==> src/rtl/fwd_hazard_unit_if.sv <==
// fwd_hazard_unit_if: pipeline-side bundle for the forwarding / load-use hazard unit.
interface fwd_hazard_unit_if #(
    parameter int NB_REG = 5,
    parameter int N_SRC  = 2
);
    logic [NB_REG-1:0]       i_ex_mem_rd;
    logic [NB_REG-1:0]       i_mem_wb_rd;
    logic                    i_ex_mem_wr_en;
    logic                    i_mem_wb_wr_en;
    logic [N_SRC*NB_REG-1:0] i_id_ex_src;
    logic [N_SRC*NB_REG-1:0] i_if_id_src;
    logic [N_SRC-1:0]        i_if_id_src_use;
    logic                    i_id_ex_mem_rd;
    logic [NB_REG-1:0]       i_id_ex_rt;
    logic                    i_flush;
    logic [2*N_SRC-1:0]      o_mux_hz;
    logic                    o_stall;
    logic                    o_pc_wr_en;
    logic                    o_if_id_wr_en;
    logic                    o_id_ex_bubble;
    logic [31:0]             o_fwd_cnt;
    logic [31:0]             o_stall_cnt;

    modport master (
        output i_ex_mem_rd, i_mem_wb_rd, i_ex_mem_wr_en, i_mem_wb_wr_en, i_id_ex_src,
               i_if_id_src, i_if_id_src_use, i_id_ex_mem_rd, i_id_ex_rt, i_flush,
        input  o_mux_hz, o_stall, o_pc_wr_en, o_if_id_wr_en, o_id_ex_bubble, o_fwd_cnt, o_stall_cnt
    );

    modport slave (
        input  i_ex_mem_rd, i_mem_wb_rd, i_ex_mem_wr_en, i_mem_wb_wr_en, i_id_ex_src,
               i_if_id_src, i_if_id_src_use, i_id_ex_mem_rd, i_id_ex_rt, i_flush,
        output o_mux_hz, o_stall, o_pc_wr_en, o_if_id_wr_en, o_id_ex_bubble, o_fwd_cnt, o_stall_cnt
    );
endinterface

==> src/rtl/fwd_hazard_unit.sv <==
// fwd_hazard_unit: N_SRC-slot operand forwarding plus MEM_LAT-cycle load-use stall FSM.
// Optional event counters are enabled by defining FWD_STATS_EN.
module fwd_hazard_unit #(
    parameter int NB_REG  = 5,
    parameter int N_SRC   = 2,
    parameter int MEM_LAT = 1
) (
    input logic               i_clk,
    input logic               i_rst,
    fwd_hazard_unit_if.slave  bus
);
    typedef enum logic {IDLE, STALL} state_t;

    state_t             r_state;
    logic [2:0]         r_cnt;
    logic [2*N_SRC-1:0] w_mux;
    logic [N_SRC-1:0]   w_use_hit;
    logic               w_hz;
    logic               w_stall;

    for (genvar k = 0; k < N_SRC; k++) begin : g_slot
        logic [NB_REG-1:0] w_src;
        assign w_src = bus.i_id_ex_src[k*NB_REG +: NB_REG];
        assign w_mux[2*k +: 2] =
            (bus.i_ex_mem_wr_en && bus.i_ex_mem_rd != '0 && bus.i_ex_mem_rd == w_src) ? 2'b01 :
            (bus.i_mem_wb_wr_en && bus.i_mem_wb_rd != '0 && bus.i_mem_wb_rd == w_src) ? 2'b10 : 2'b00;
        assign w_use_hit[k] = bus.i_if_id_src_use[k] &&
                              bus.i_if_id_src[k*NB_REG +: NB_REG] == bus.i_id_ex_rt;
    end

    assign w_hz    = bus.i_id_ex_mem_rd && bus.i_id_ex_rt != '0 && |w_use_hit;
    // Reset gating keeps the stall low while reset is held even if a hazard is presented.
    assign w_stall = i_rst && !bus.i_flush && (r_state == STALL || w_hz);

    always_ff @(posedge i_clk or negedge i_rst) begin
        if (!i_rst) begin
            r_state <= IDLE;
            r_cnt   <= '0;
        end else if (bus.i_flush) begin
            r_state <= IDLE;
            r_cnt   <= '0;
        end else if (r_state == IDLE) begin
            if (w_hz && MEM_LAT > 1) begin
                r_state <= STALL;
                r_cnt   <= 3'(MEM_LAT - 1);
            end
        end else begin
            r_cnt <= r_cnt - 3'd1;
            if (r_cnt == 3'd1)
                r_state <= IDLE;
        end
    end

    assign bus.o_mux_hz       = w_mux;
    assign bus.o_stall        = w_stall;
    assign bus.o_pc_wr_en     = !w_stall;
    assign bus.o_if_id_wr_en  = !w_stall;
    assign bus.o_id_ex_bubble = w_stall;

`ifdef FWD_STATS_EN
    logic [31:0] r_fwd_cnt;
    logic [31:0] r_stall_cnt;

    always_ff @(posedge i_clk or negedge i_rst) begin
        if (!i_rst) begin
            r_fwd_cnt   <= '0;
            r_stall_cnt <= '0;
        end else begin
            if (|w_mux && r_fwd_cnt != 32'hFFFF_FFFF)
                r_fwd_cnt <= r_fwd_cnt + 32'd1;
            if (w_stall && r_stall_cnt != 32'hFFFF_FFFF)
                r_stall_cnt <= r_stall_cnt + 32'd1;
        end
    end

    assign bus.o_fwd_cnt   = r_fwd_cnt;
    assign bus.o_stall_cnt = r_stall_cnt;
`else
    assign bus.o_fwd_cnt   = '0;
    assign bus.o_stall_cnt = '0;
`endif
endmodule
==> src/flat_wrapper.sv <==
// flat-port wrapper written by rule: the top's interface ports become plain ports
module fwd_hazard_unit_flat 
#(
    parameter int NB_REG  = 5,
    parameter int N_SRC   = 2,
    parameter int MEM_LAT = 1
)
  (i_clk, i_rst, bus_i_ex_mem_rd, bus_i_mem_wb_rd, bus_i_ex_mem_wr_en, bus_i_mem_wb_wr_en, bus_i_id_ex_src, bus_i_if_id_src, bus_i_if_id_src_use, bus_i_id_ex_mem_rd, bus_i_id_ex_rt, bus_i_flush, bus_o_mux_hz, bus_o_stall, bus_o_pc_wr_en, bus_o_if_id_wr_en, bus_o_id_ex_bubble, bus_o_fwd_cnt, bus_o_stall_cnt);
  fwd_hazard_unit_if #(.NB_REG(NB_REG), .N_SRC(N_SRC)) bus_i ();
  input logic i_clk;
  input logic i_rst;
  input wire logic [$bits(bus_i.i_ex_mem_rd)-1:0] bus_i_ex_mem_rd;
  input wire logic [$bits(bus_i.i_mem_wb_rd)-1:0] bus_i_mem_wb_rd;
  input wire logic [$bits(bus_i.i_ex_mem_wr_en)-1:0] bus_i_ex_mem_wr_en;
  input wire logic [$bits(bus_i.i_mem_wb_wr_en)-1:0] bus_i_mem_wb_wr_en;
  input wire logic [$bits(bus_i.i_id_ex_src)-1:0] bus_i_id_ex_src;
  input wire logic [$bits(bus_i.i_if_id_src)-1:0] bus_i_if_id_src;
  input wire logic [$bits(bus_i.i_if_id_src_use)-1:0] bus_i_if_id_src_use;
  input wire logic [$bits(bus_i.i_id_ex_mem_rd)-1:0] bus_i_id_ex_mem_rd;
  input wire logic [$bits(bus_i.i_id_ex_rt)-1:0] bus_i_id_ex_rt;
  input wire logic [$bits(bus_i.i_flush)-1:0] bus_i_flush;
  output wire logic [$bits(bus_i.o_mux_hz)-1:0] bus_o_mux_hz;
  output wire logic [$bits(bus_i.o_stall)-1:0] bus_o_stall;
  output wire logic [$bits(bus_i.o_pc_wr_en)-1:0] bus_o_pc_wr_en;
  output wire logic [$bits(bus_i.o_if_id_wr_en)-1:0] bus_o_if_id_wr_en;
  output wire logic [$bits(bus_i.o_id_ex_bubble)-1:0] bus_o_id_ex_bubble;
  output wire logic [$bits(bus_i.o_fwd_cnt)-1:0] bus_o_fwd_cnt;
  output wire logic [$bits(bus_i.o_stall_cnt)-1:0] bus_o_stall_cnt;
  assign bus_i.i_ex_mem_rd = bus_i_ex_mem_rd;
  assign bus_i.i_mem_wb_rd = bus_i_mem_wb_rd;
  assign bus_i.i_ex_mem_wr_en = bus_i_ex_mem_wr_en;
  assign bus_i.i_mem_wb_wr_en = bus_i_mem_wb_wr_en;
  assign bus_i.i_id_ex_src = bus_i_id_ex_src;
  assign bus_i.i_if_id_src = bus_i_if_id_src;
  assign bus_i.i_if_id_src_use = bus_i_if_id_src_use;
  assign bus_i.i_id_ex_mem_rd = bus_i_id_ex_mem_rd;
  assign bus_i.i_id_ex_rt = bus_i_id_ex_rt;
  assign bus_i.i_flush = bus_i_flush;
  assign bus_o_mux_hz = bus_i.o_mux_hz;
  assign bus_o_stall = bus_i.o_stall;
  assign bus_o_pc_wr_en = bus_i.o_pc_wr_en;
  assign bus_o_if_id_wr_en = bus_i.o_if_id_wr_en;
  assign bus_o_id_ex_bubble = bus_i.o_id_ex_bubble;
  assign bus_o_fwd_cnt = bus_i.o_fwd_cnt;
  assign bus_o_stall_cnt = bus_i.o_stall_cnt;
  fwd_hazard_unit #(.NB_REG(NB_REG), .N_SRC(N_SRC), .MEM_LAT(MEM_LAT)) u_core (.i_clk(i_clk), .i_rst(i_rst), .bus(bus_i));
endmodule
==> config.mk <==
export PLATFORM = ihp-sg13g2
export DESIGN_NAME = fwd_hazard_unit_flat
export DESIGN_NICKNAME = d
export VERILOG_FILES = /design/src/rtl/fwd_hazard_unit_if.sv /design/src/rtl/fwd_hazard_unit.sv /design/src/flat_wrapper.sv
export SDC_FILE = /design/constraint.sdc
export NUM_CORES = 1
export LEC_CHECK = 0
export ABC_AREA = 1
export BUFFER_PORTS_ARGS = -buffer_cell sg13g2_buf_2
export CAP_MARGIN = 30
export CORE_MARGIN = 22
export CORE_UTILIZATION = 38
export DETAILED_ROUTE_END_ITERATION = 12
export GPL_TIMING_DRIVEN = 0
export PLACE_DENSITY = 0.82
export SLEW_MARGIN = 40
export SYNTH_ARGS = -nofsm -noshare
export SYNTH_HDL_FRONTEND = slang
export SYNTH_SLANG_ARGS = --single-unit
==> constraint.sdc <==
create_clock -name i_clk -period 1 [get_ports i_clk]
set_clock_uncertainty 0.15 [all_clocks]
set_input_delay 0.2 -clock i_clk [delete_from_list [all_inputs] [get_ports i_clk]]
set_output_delay 0.2 -clock i_clk [all_outputs]
set_load 0.01 [all_outputs]
* Yosys cells after proc, flatten, opt, wreduce, memory -nomap -nowiden
Index checks and enable logic that the tools add are counted.
Widths: inputs -> output; s select.
** Word-level totals
- Register bits :: 4
- Bits in latches :: 0
- Bits in writable memories :: 0
- ROM bits :: 0
- Bits of input ports :: 43
- Output and inout bits :: 72
- Word-level logic and storage cells :: 39
- Memories kept :: 0
** Cells by class
- $add $sub $neg :: 1
- $mul :: 0
- Div/mod/pow operators :: 0
- Magnitude comparators :: 0
- Equality and inequality tests :: 7
- Shift operators :: 0
- Mux-type cells :: 9
- Bitwise logic cells :: 0
- Reductions and logical operators :: 20
** Operator list (number)
- $eq 5x5->1 :: 6
- $reduce_bool 5->1 :: 3
- $logic_and 1x1->1 :: 12
- $mux 2 :: 4
- $mux 3 :: 2
- $eq 3x1->1 const B :: 1
- $mux 1 :: 3
- $sub 3x1->3 const B :: 1
- $logic_not 1->1 :: 2
- $reduce_bool 2->1 :: 1
- $reduce_or 2->1 :: 1
- $logic_or 1x1->1 :: 1

* Depth between registers and ports, before layout
Gate-level depths: netlist of run 1.
- Depth after elaboration :: 7
- Depth in mapped cells :: 10
- Depth with buffers taken out :: 9

* Worst setup path before layout of run 1
No wires, ideal clock.
- Path type :: input to output
- Start point :: input bus_i_id_ex_rt[0]
- End point :: output bus_o_stall
- Arrival time :: 0.719 ns
- Required time :: 0.650 ns
- Slack :: -0.069 ns
- Stages on the path :: 7
- Path buffers :: 1
- Cell sequence :: xor2_1 > nor2b_1 > nand3_1 > nand2_1 > nand2_2 > a21oi_2 > buf_1
** On the way
- Cells in the longest elaborated chain, start to end :: 6
- Elaborated cells between the ends (all ways) :: 10
- Classes of those cells :: 2 x eq/ne; 8 x reduce/logical
** Ends and longest elaborated chain
- start: declaration :: line flat_wrapper.sv:20 : input wire logic [$bits(bus_i.i_id_ex_rt)-1:0] bus_i_id_ex_rt;
- $eq 5x5->1 :: line fwd_hazard_unit.sv:28 : bus.i_if_id_src[k*NB_REG +: NB_REG] == bus.i_id_ex_rt;
- $logic_and 1x1->1 :: line fwd_hazard_unit.sv:27 : assign w_use_hit[k] = bus.i_if_id_src_use[k] &&
- $reduce_or 2->1 :: line fwd_hazard_unit.sv:31 : assign w_hz = bus.i_id_ex_mem_rd && bus.i_id_ex_rt != '0 && |w_use_hit;
- $logic_and 1x1->1 (*) :: line fwd_hazard_unit.sv:31
- $logic_or 1x1->1 (*) :: line fwd_hazard_unit.sv:33 : assign w_stall = i_rst && !bus.i_flush && (r_state == STALL || w_hz);
- $logic_and 1x1->1 (*) :: line fwd_hazard_unit.sv:33
- end: declaration :: line flat_wrapper.sv:23 : output wire logic [$bits(bus_i.o_stall)-1:0] bus_o_stall;
Mark *: on every way between the ends. The rest lies on a longest branch, timed or not.

* Worst setup path in the final report of run 1
Same ends and word-level chain as after synthesis.

==> results.md, run 1 <==
* Site Rows at 17
* DIE AREA at 12200 um^2
* Drc violations at 0
* Unrepaired setup endpoints after global routing: true
* Drt pass-1 iters at 6
* Power per cell area at 226 nW/um^2
* Mean Syn Cell Area at 10.1 um^2
* Min-Delay Path Class: in2reg
* Reg-to-Reg Start: u_core.r_state$_DFF_PN0_
* CP peak stage delay at 90 ps
* Leak at 0.0957 uW
* Clock root cell: buf_2
* Initial antenna violation count at 0
* Max-fanout violation count at 0
* Tot GR Track Use at 0.0670
* Post-Layout Cell Count at 282
* CTS Sinks at 4
* Cell count after synthesis at 166
* DR WL/cell at 22.3 um
* Via count at 1099
* CP most frequent cell: buf_8
* Final Hold Fails at 0
* DP Wirelength at 5170 um
* Port bufs at 50
* Synth area leaders: buf_1 29%, xnor2_1 12%, dfrbpq_1 12%, xor2_1 10%, nand2_1 5.6%
* Die Span Y at 110 um
* Largest net degree at the start of global routing at 6
* Total Wirelength at 6290 um
* Post-DR vias/cell at 3.90
* Initial core utilization at 0.394
* Clock buffer depth at 2
* Slew Viols, Final at 0
* Synth unique cells at 23
* TritonCTS clock tree: done
* Setup crit end kind: primary output
* Cts bufs inserted at 3
* Hold path cells at 2
* Tmin final at 1230 ps
* WHS Endpoint: u_core.r_cnt[1]$_DFFE_PN0P_
* #FFs+latches synth at 4
* Fillers at 207
* Well Taps at 0
* Hold_sp: bus_i_flush
* Setup CP Type: in2out
* Fmax at 0.814 GHz
* CP required at 650 ps
* Worst reg2reg setup slack at 210 ps
* Metal2 Use GR at 0.177
* Share of cells above drive strength 1 at 0.312
* Most frequent cells in the layout: 65 x buf_1, 64 x tielo, 32 x buf_2
* Grt ovf at 0
* Total of warnings raised by yosys at 1
* Startpoint types: primary input
* Crit. path cell count at 9
* Top-area cell type share of the netlist area at 0.285
* Ant diodes at 0
* Commonest non-fill, non-tap cell in the layout: buf_1
* Worst EP arrival at 880 ps
* Critical path peak fanout at 3
* RR Endpoint: u_core.r_cnt[2]$_DFFE_PN0P_
* Clk Latency, worst-skew pair at 140 ps
* Count of hold-fix buffers inserted at cts at 0
* Htree depth at 1
* Top Usage Layer GRT: Metal2
* Core ar. at 4260 um^2
* GP Congestion at 0.601
* Reg2Reg Depth at 4
* Cell Area, Synth at 1680 um^2
* Io pins at 115
* Outcome: complete, but fails checks
* Place WS at -246 ps
* Crit path max-delay family: simple AND/OR/NAND/NOR gates
* Metal4 GRT Util at 0.00119
* Yosys top cell by area: buf_1
* WP buf/inv at 3
* Worst setup margin at -229 ps
* Crit-path slowest cell: xor2_1
* Max Cap Viol at 0
* Die width at 110 um
* Period utilisation layout at 1.23
* Dpl cells at 279
* DRT antenna net count at 0
* Final setup viols at 8
* Storage cell area at 196 um^2
* CP cell instances: buf_8, xor2_1, nor2b_1, nand3_1, nand2_1, nand2_2, a21oi_2, buf_2, buf_8
* Initial drt markers at 58
* Sequential fraction of the synthesis area at 0.117
* Slew margin rel. at 0.929
* Post-CTS setup buffer count at 0
* Violated checks: setup timing
* Grt Metal3 use at 0.0997
* Vias in the first global route at 1147
* First-pass GRT wire length at 8540 um
* Slew @ Worst Pin at 178 ps
* Area of the multi-input gates at 973 um^2
* Clk slew on worst S/H paths at 30 ps
* Area grow syn2layout at 90.5%
* Layout net count at 327
* VDD IR max at 1.81 mV
## cell families (layout without fill, tap and decap cells)
group | count (synthesis) | in the layout | share of synthesized area
buf+inv | 78 | 131 | 0.335
simple gates | 51 | 51 | 0.283
xor+xnor | 26 | 26 | 0.225
compound gates | 6 | 6 | 0.0357
flops | 4 | 4 | 0.117
other cells | 1 | 64 | 0.00432
## Yosys cell counts
cell and count:
inv_1 6, nor4_2 2, xnor2_1 14, inv_4 2, nor3_2 1, nand2_2 7
nand2_1 13, nand3_1 6, inv_2 4, tielo 1, nand4_1 1, xor2_1 12
buf_1 66, nor3_1 6, nor4_1 1, a21oi_2 1, nor2_1 10, nand2b_1 1
nand2b_2 1, o21ai_1 2, nor2b_1 2, dfrbpq_1 4, a21oi_1 3
## worst register-to-register path, stage by stage (launching register included)
cell and delay, ps:
dfrbpq_1 220, inv_4 50, nor3_2 100, o21ai_1 80, a21oi_1 60
## worst max-delay path by stage
| stage | endpoint | slack, ps | start |
|---|---|---|---|
| after floorplan | bus_o_stall | -70 | bus_i_id_ex_rt[0] |
| after global placement | bus_o_stall | -240 | bus_i_id_ex_rt[2] |
| after detailed placement | bus_o_stall | -250 | bus_i_id_ex_rt[2] |
| after CTS | bus_o_stall | -230 | bus_i_if_id_src[3] |
| after global routing | bus_o_stall | -310 | bus_i_if_id_src[7] |
| final | bus_o_stall | -230 | bus_i_id_ex_rt[0] |
## per-layer routing
layer / wire length (um) / share of wire
Metal3: 2430 / 0.39
Metal4: 112 / 0.018
Metal5: 0 / 0
Metal2: 3740 / 0.60
## state kept, by name, indices dropped and copies added, names as in the netlist
name            count
u_core.r_cnt        3
u_core.r_state      1
## stage by stage
| step | util | power (uW) | hold slack, ps | cell area, um^2 | TNS [ps] |
|---|---|---|---|---|---|
| 6_report | 0.751 | 721 | 53.2 | 3200 | -1250 |
| 5_1_grt | 0.751 | 767 | 49.9 | 3200 | -1770 |
| 4_1_cts | 0.711 | 665 | 51.7 | 3030 | -1250 |
| 3_5_place_dp | 0.609 | 493 | 136 | 2590 | -1430 |
| 3_3_place_gp | 0.609 | 488 | 130 | 2590 | -1260 |
| 2_1_floorplan | - | 398 | 103 | 2140 | -127 |
## power breakdown
group	switching, uW	internal [uW]
Sequential	0.00000000000386	216
Clock	40.9	58.5
Combinational	177	228
Total	218	503
## area by class of cell
type	count	area share
plain buffers	66	0.150
clock buffers	3	0.00851
inverters	12	0.0272
multi-input cells	83	0.304
flip-flops and latches	4	0.0613
tie cells	64	0.145
repair buffers	50	0.303
## repair_timing
action / 4_1_cts / 5_1_grt
setup endpoints to repair: 8 / 8
pin swaps: 19 / 15
resized for setup: 28 / 19
(Power assumes the default switching activity.)
==> inputs of run 2 (changes only) <==
- ABC_AREA: 1 -> not set
- CORE_UTILIZATION: 38 -> 36
==> run 2 against run 1 <==
Compared with the run above:
- cell count decreased by 9.2%
- the run still ends with setup timing unresolved
- area after synthesis fell by 12%
- sequential power about the same
- global-route usage shrank 0.089 points
- sequential share of layout area rose by 0.91 points
- largest power group unchanged
- first-iteration DRC count fell by 34%
- critical path depth fell by 1
- design area is 13% lower
- synthesized cell count fell by 18%
- critical path type unchanged
- critical endpoint unchanged
- non-clock buffer count up 4
- count of clock-buffer cells in the layout is the same
==> results.md, run 2 <==
* Outcome: complete, but fails checks
* Violated checks: setup timing
* Worst setup margin at -417 ps
* Area grow syn2layout at 88.8%
* DRT antenna net count at 0
* TNS Setup at -2430 ps
* Crit-path slowest cell: nor4_2
* Slew Viols, Final at 0
* Port bufs at 50
* Initial drt markers at 38
* Main flop type after synthesis: dfrbpq_1
* Initial core utilization at 0.382
* Most flop-heavy register: u_core.r_cnt
* Total of warnings raised by yosys at 1
* Period utilisation layout at 1.42
* Top cells by count, synth: 66 x buf_1, 22 x xor2_1, 11 x xnor2_1
* Unrepaired setup endpoints after global routing: true
* Cell Area, Synth at 1480 um^2
* Dpl cells at 249
* Largest register FFs at 3
* Htree depth at 1
* First-pass GRT wire length at 8120 um
* CTS Sinks at 4
* Worst EP arrival at 1070 ps
* Die Span Y at 108 um
* Total Wirelength at 5880 um
* Most frequent cells in the layout: 69 x buf_1, 64 x tielo, 41 x buf_2
* CP cell instances: buf_16, xor2_1, nor4_2, a22oi_1, o21ai_1, and2_1, buf_2, buf_8
* Synth unique cells at 16
* Clock root cell: buf_2
* Fmax at 0.706 GHz
* Ant diodes at 0
* Core ar. at 3860 um^2
* WP buf/inv at 3
* TritonCTS clock tree: done
* Biggest regs: u_core.r_cnt (3), u_core.r_state (1)
* Slew margin rel. at 0.937
* Crit. path cell count at 8
* Commonest non-fill, non-tap cell in the layout: buf_1
* Tmin final at 1420 ps
* Cell count after synthesis at 136
* Via count at 943
* Post-Layout Cell Count at 256
* Crit path max-delay family: simple AND/OR/NAND/NOR gates
* Reg2Reg Depth at 4
* Startpoint types: primary input
* Power per cell area at 235 nW/um^2
* Cts bufs inserted at 3
* Largest net degree at the start of global routing at 6
* Min-Delay Path Class: in2reg
* Clock buffer depth at 2
* Count of hold-fix buffers inserted at cts at 0
* Setup crit end kind: primary output
* Yosys top cell by area: buf_1
* Final setup viols at 8
* Vias in the first global route at 1013
* Critical path peak fanout at 2
* Post-DR vias/cell at 3.68
* DP Wirelength at 4890 um
* CP peak stage delay at 150 ps
* Tot GR Track Use at 0.0661
* VDD IR max at 3.37 mV
* #FFs+latches synth at 4
* GP Congestion at 0.615
* Sequential fraction of the synthesis area at 0.133
* Leak at 0.0881 uW
* Die width at 108 um
* Total Power Consumption at 656 uW
* Share of cells above drive strength 1 at 0.234
* Well Taps at 0
* Mean Syn Cell Area at 10.8 um^2
* Slew @ Worst Pin at 157 ps
* Setup CP Type: in2out
* DIE AREA at 11700 um^2
* Place WS at -405 ps
* Final Hold Fails at 0
* Max-fanout violation count at 0
* Initial antenna violation count at 0
* Synth area leaders: buf_1 32%, xor2_1 22%, dfrbpq_1 13%, xnor2_1 11%, or4_1 4.9%
* Drt pass-1 iters at 4
* Max Cap Viol at 0
* Hold path cells at 2
* Top-area cell type share of the netlist area at 0.325
* Drc violations at 0
* Site Rows at 16
* Io pins at 115
* Count leader, synth: buf_1
* DR WL/cell at 23.0 um
* CP required at 650 ps
* Clk Latency, worst-skew pair at 140 ps
* Layout net count at 301
* Grt ovf at 0
* Clk slew on worst S/H paths at 30 ps
==> run 2: cell types whose count changed after synthesis, sizes merged, moves of 4 or more <==
| cell | delta |
|---|---|
| nand2 | -19 |
| inv | -10 |
| nor2 | -6 |
| or4 | +5 |
| a21oi | -4 |
| nor3 | -4 |
| xor2 | +10 |
| nand3 | -4 |
==> run 2: metal layers <==
layer / global-route usage / up-vias / routed length (um)
Metal1: - / 553 / -
Metal2: 0.174 / 372 / 3300
Metal3: 0.100 / 18 / 2450
Metal4: 0 / 0 / 128
Metal5: 0 / - / 0
==> run 2: report_power, final <==
| part | total, uW | switching (uW) | internal, uW |
|---|---|---|---|
| clock network | 102 | 43.6 | 58.6 |
| logic | 337 | 156 | 181 |
| registers | 216 | 0.00000000000428 | 216 |
==> run 2: timing repair <==
action                                  4_1_cts  5_1_grt
pin swaps                                    13        8
setup buffers                                 4        0
resized for setup                            15        5
endpoints found under the setup margin        8        8
==> run 2: kinds of logic after synthesis <==
group | count (synthesis) | synth area share
xor+xnor | 33 | 0.325
compound gates | 5 | 0.0320
other cells | 1 | 0.00492
simple gates | 25 | 0.173
buf+inv | 68 | 0.332
flops | 4 | 0.133
==> run 2: area by class of cell <==
| type | instances | area, um^2 |
|---|---|---|
| fill | 191 | 1080 |
| multi-input combinational | 63 | 847 |
| timing repair buffer | 54 | 758 |
| buffer | 66 | 481 |
| tie | 64 | 464 |
| sequential | 4 | 196 |
| clock buffer | 3 | 27.2 |
| inverter | 2 | 10.9 |
==> run 2: per-stage QoR <==
step / utilization / instance area [um^2] / hold WS [ps]
floorplan: - / 1970 / 106
global placement: 0.627 / 2420 / 160
detailed placement: 0.627 / 2420 / 155
CTS: 0.700 / 2700 / 57.6
global route: 0.721 / 2790 / 62.3
finish: 0.721 / 2790 / 55.4
==> run 2: final timing paths <==
path,start,endpoint,slack (ps)
max,bus_i_if_id_src[5],bus_o_stall,-420
min,bus_i_flush,u_core.r_cnt[2]$_DFFE_PN0P_,60
max reg2reg,u_core.r_state$_DFF_PN0_,u_core.r_cnt[2]$_DFFE_PN0P_,160
min reg2reg,u_core.r_state$_DFF_PN0_,u_core.r_cnt[0]$_DFFE_PN0P_,170
max in group asynchronous,i_rst,u_core.r_cnt[1]$_DFFE_PN0P_,560
min in group asynchronous,i_rst,u_core.r_cnt[2]$_DFFE_PN0P_,120
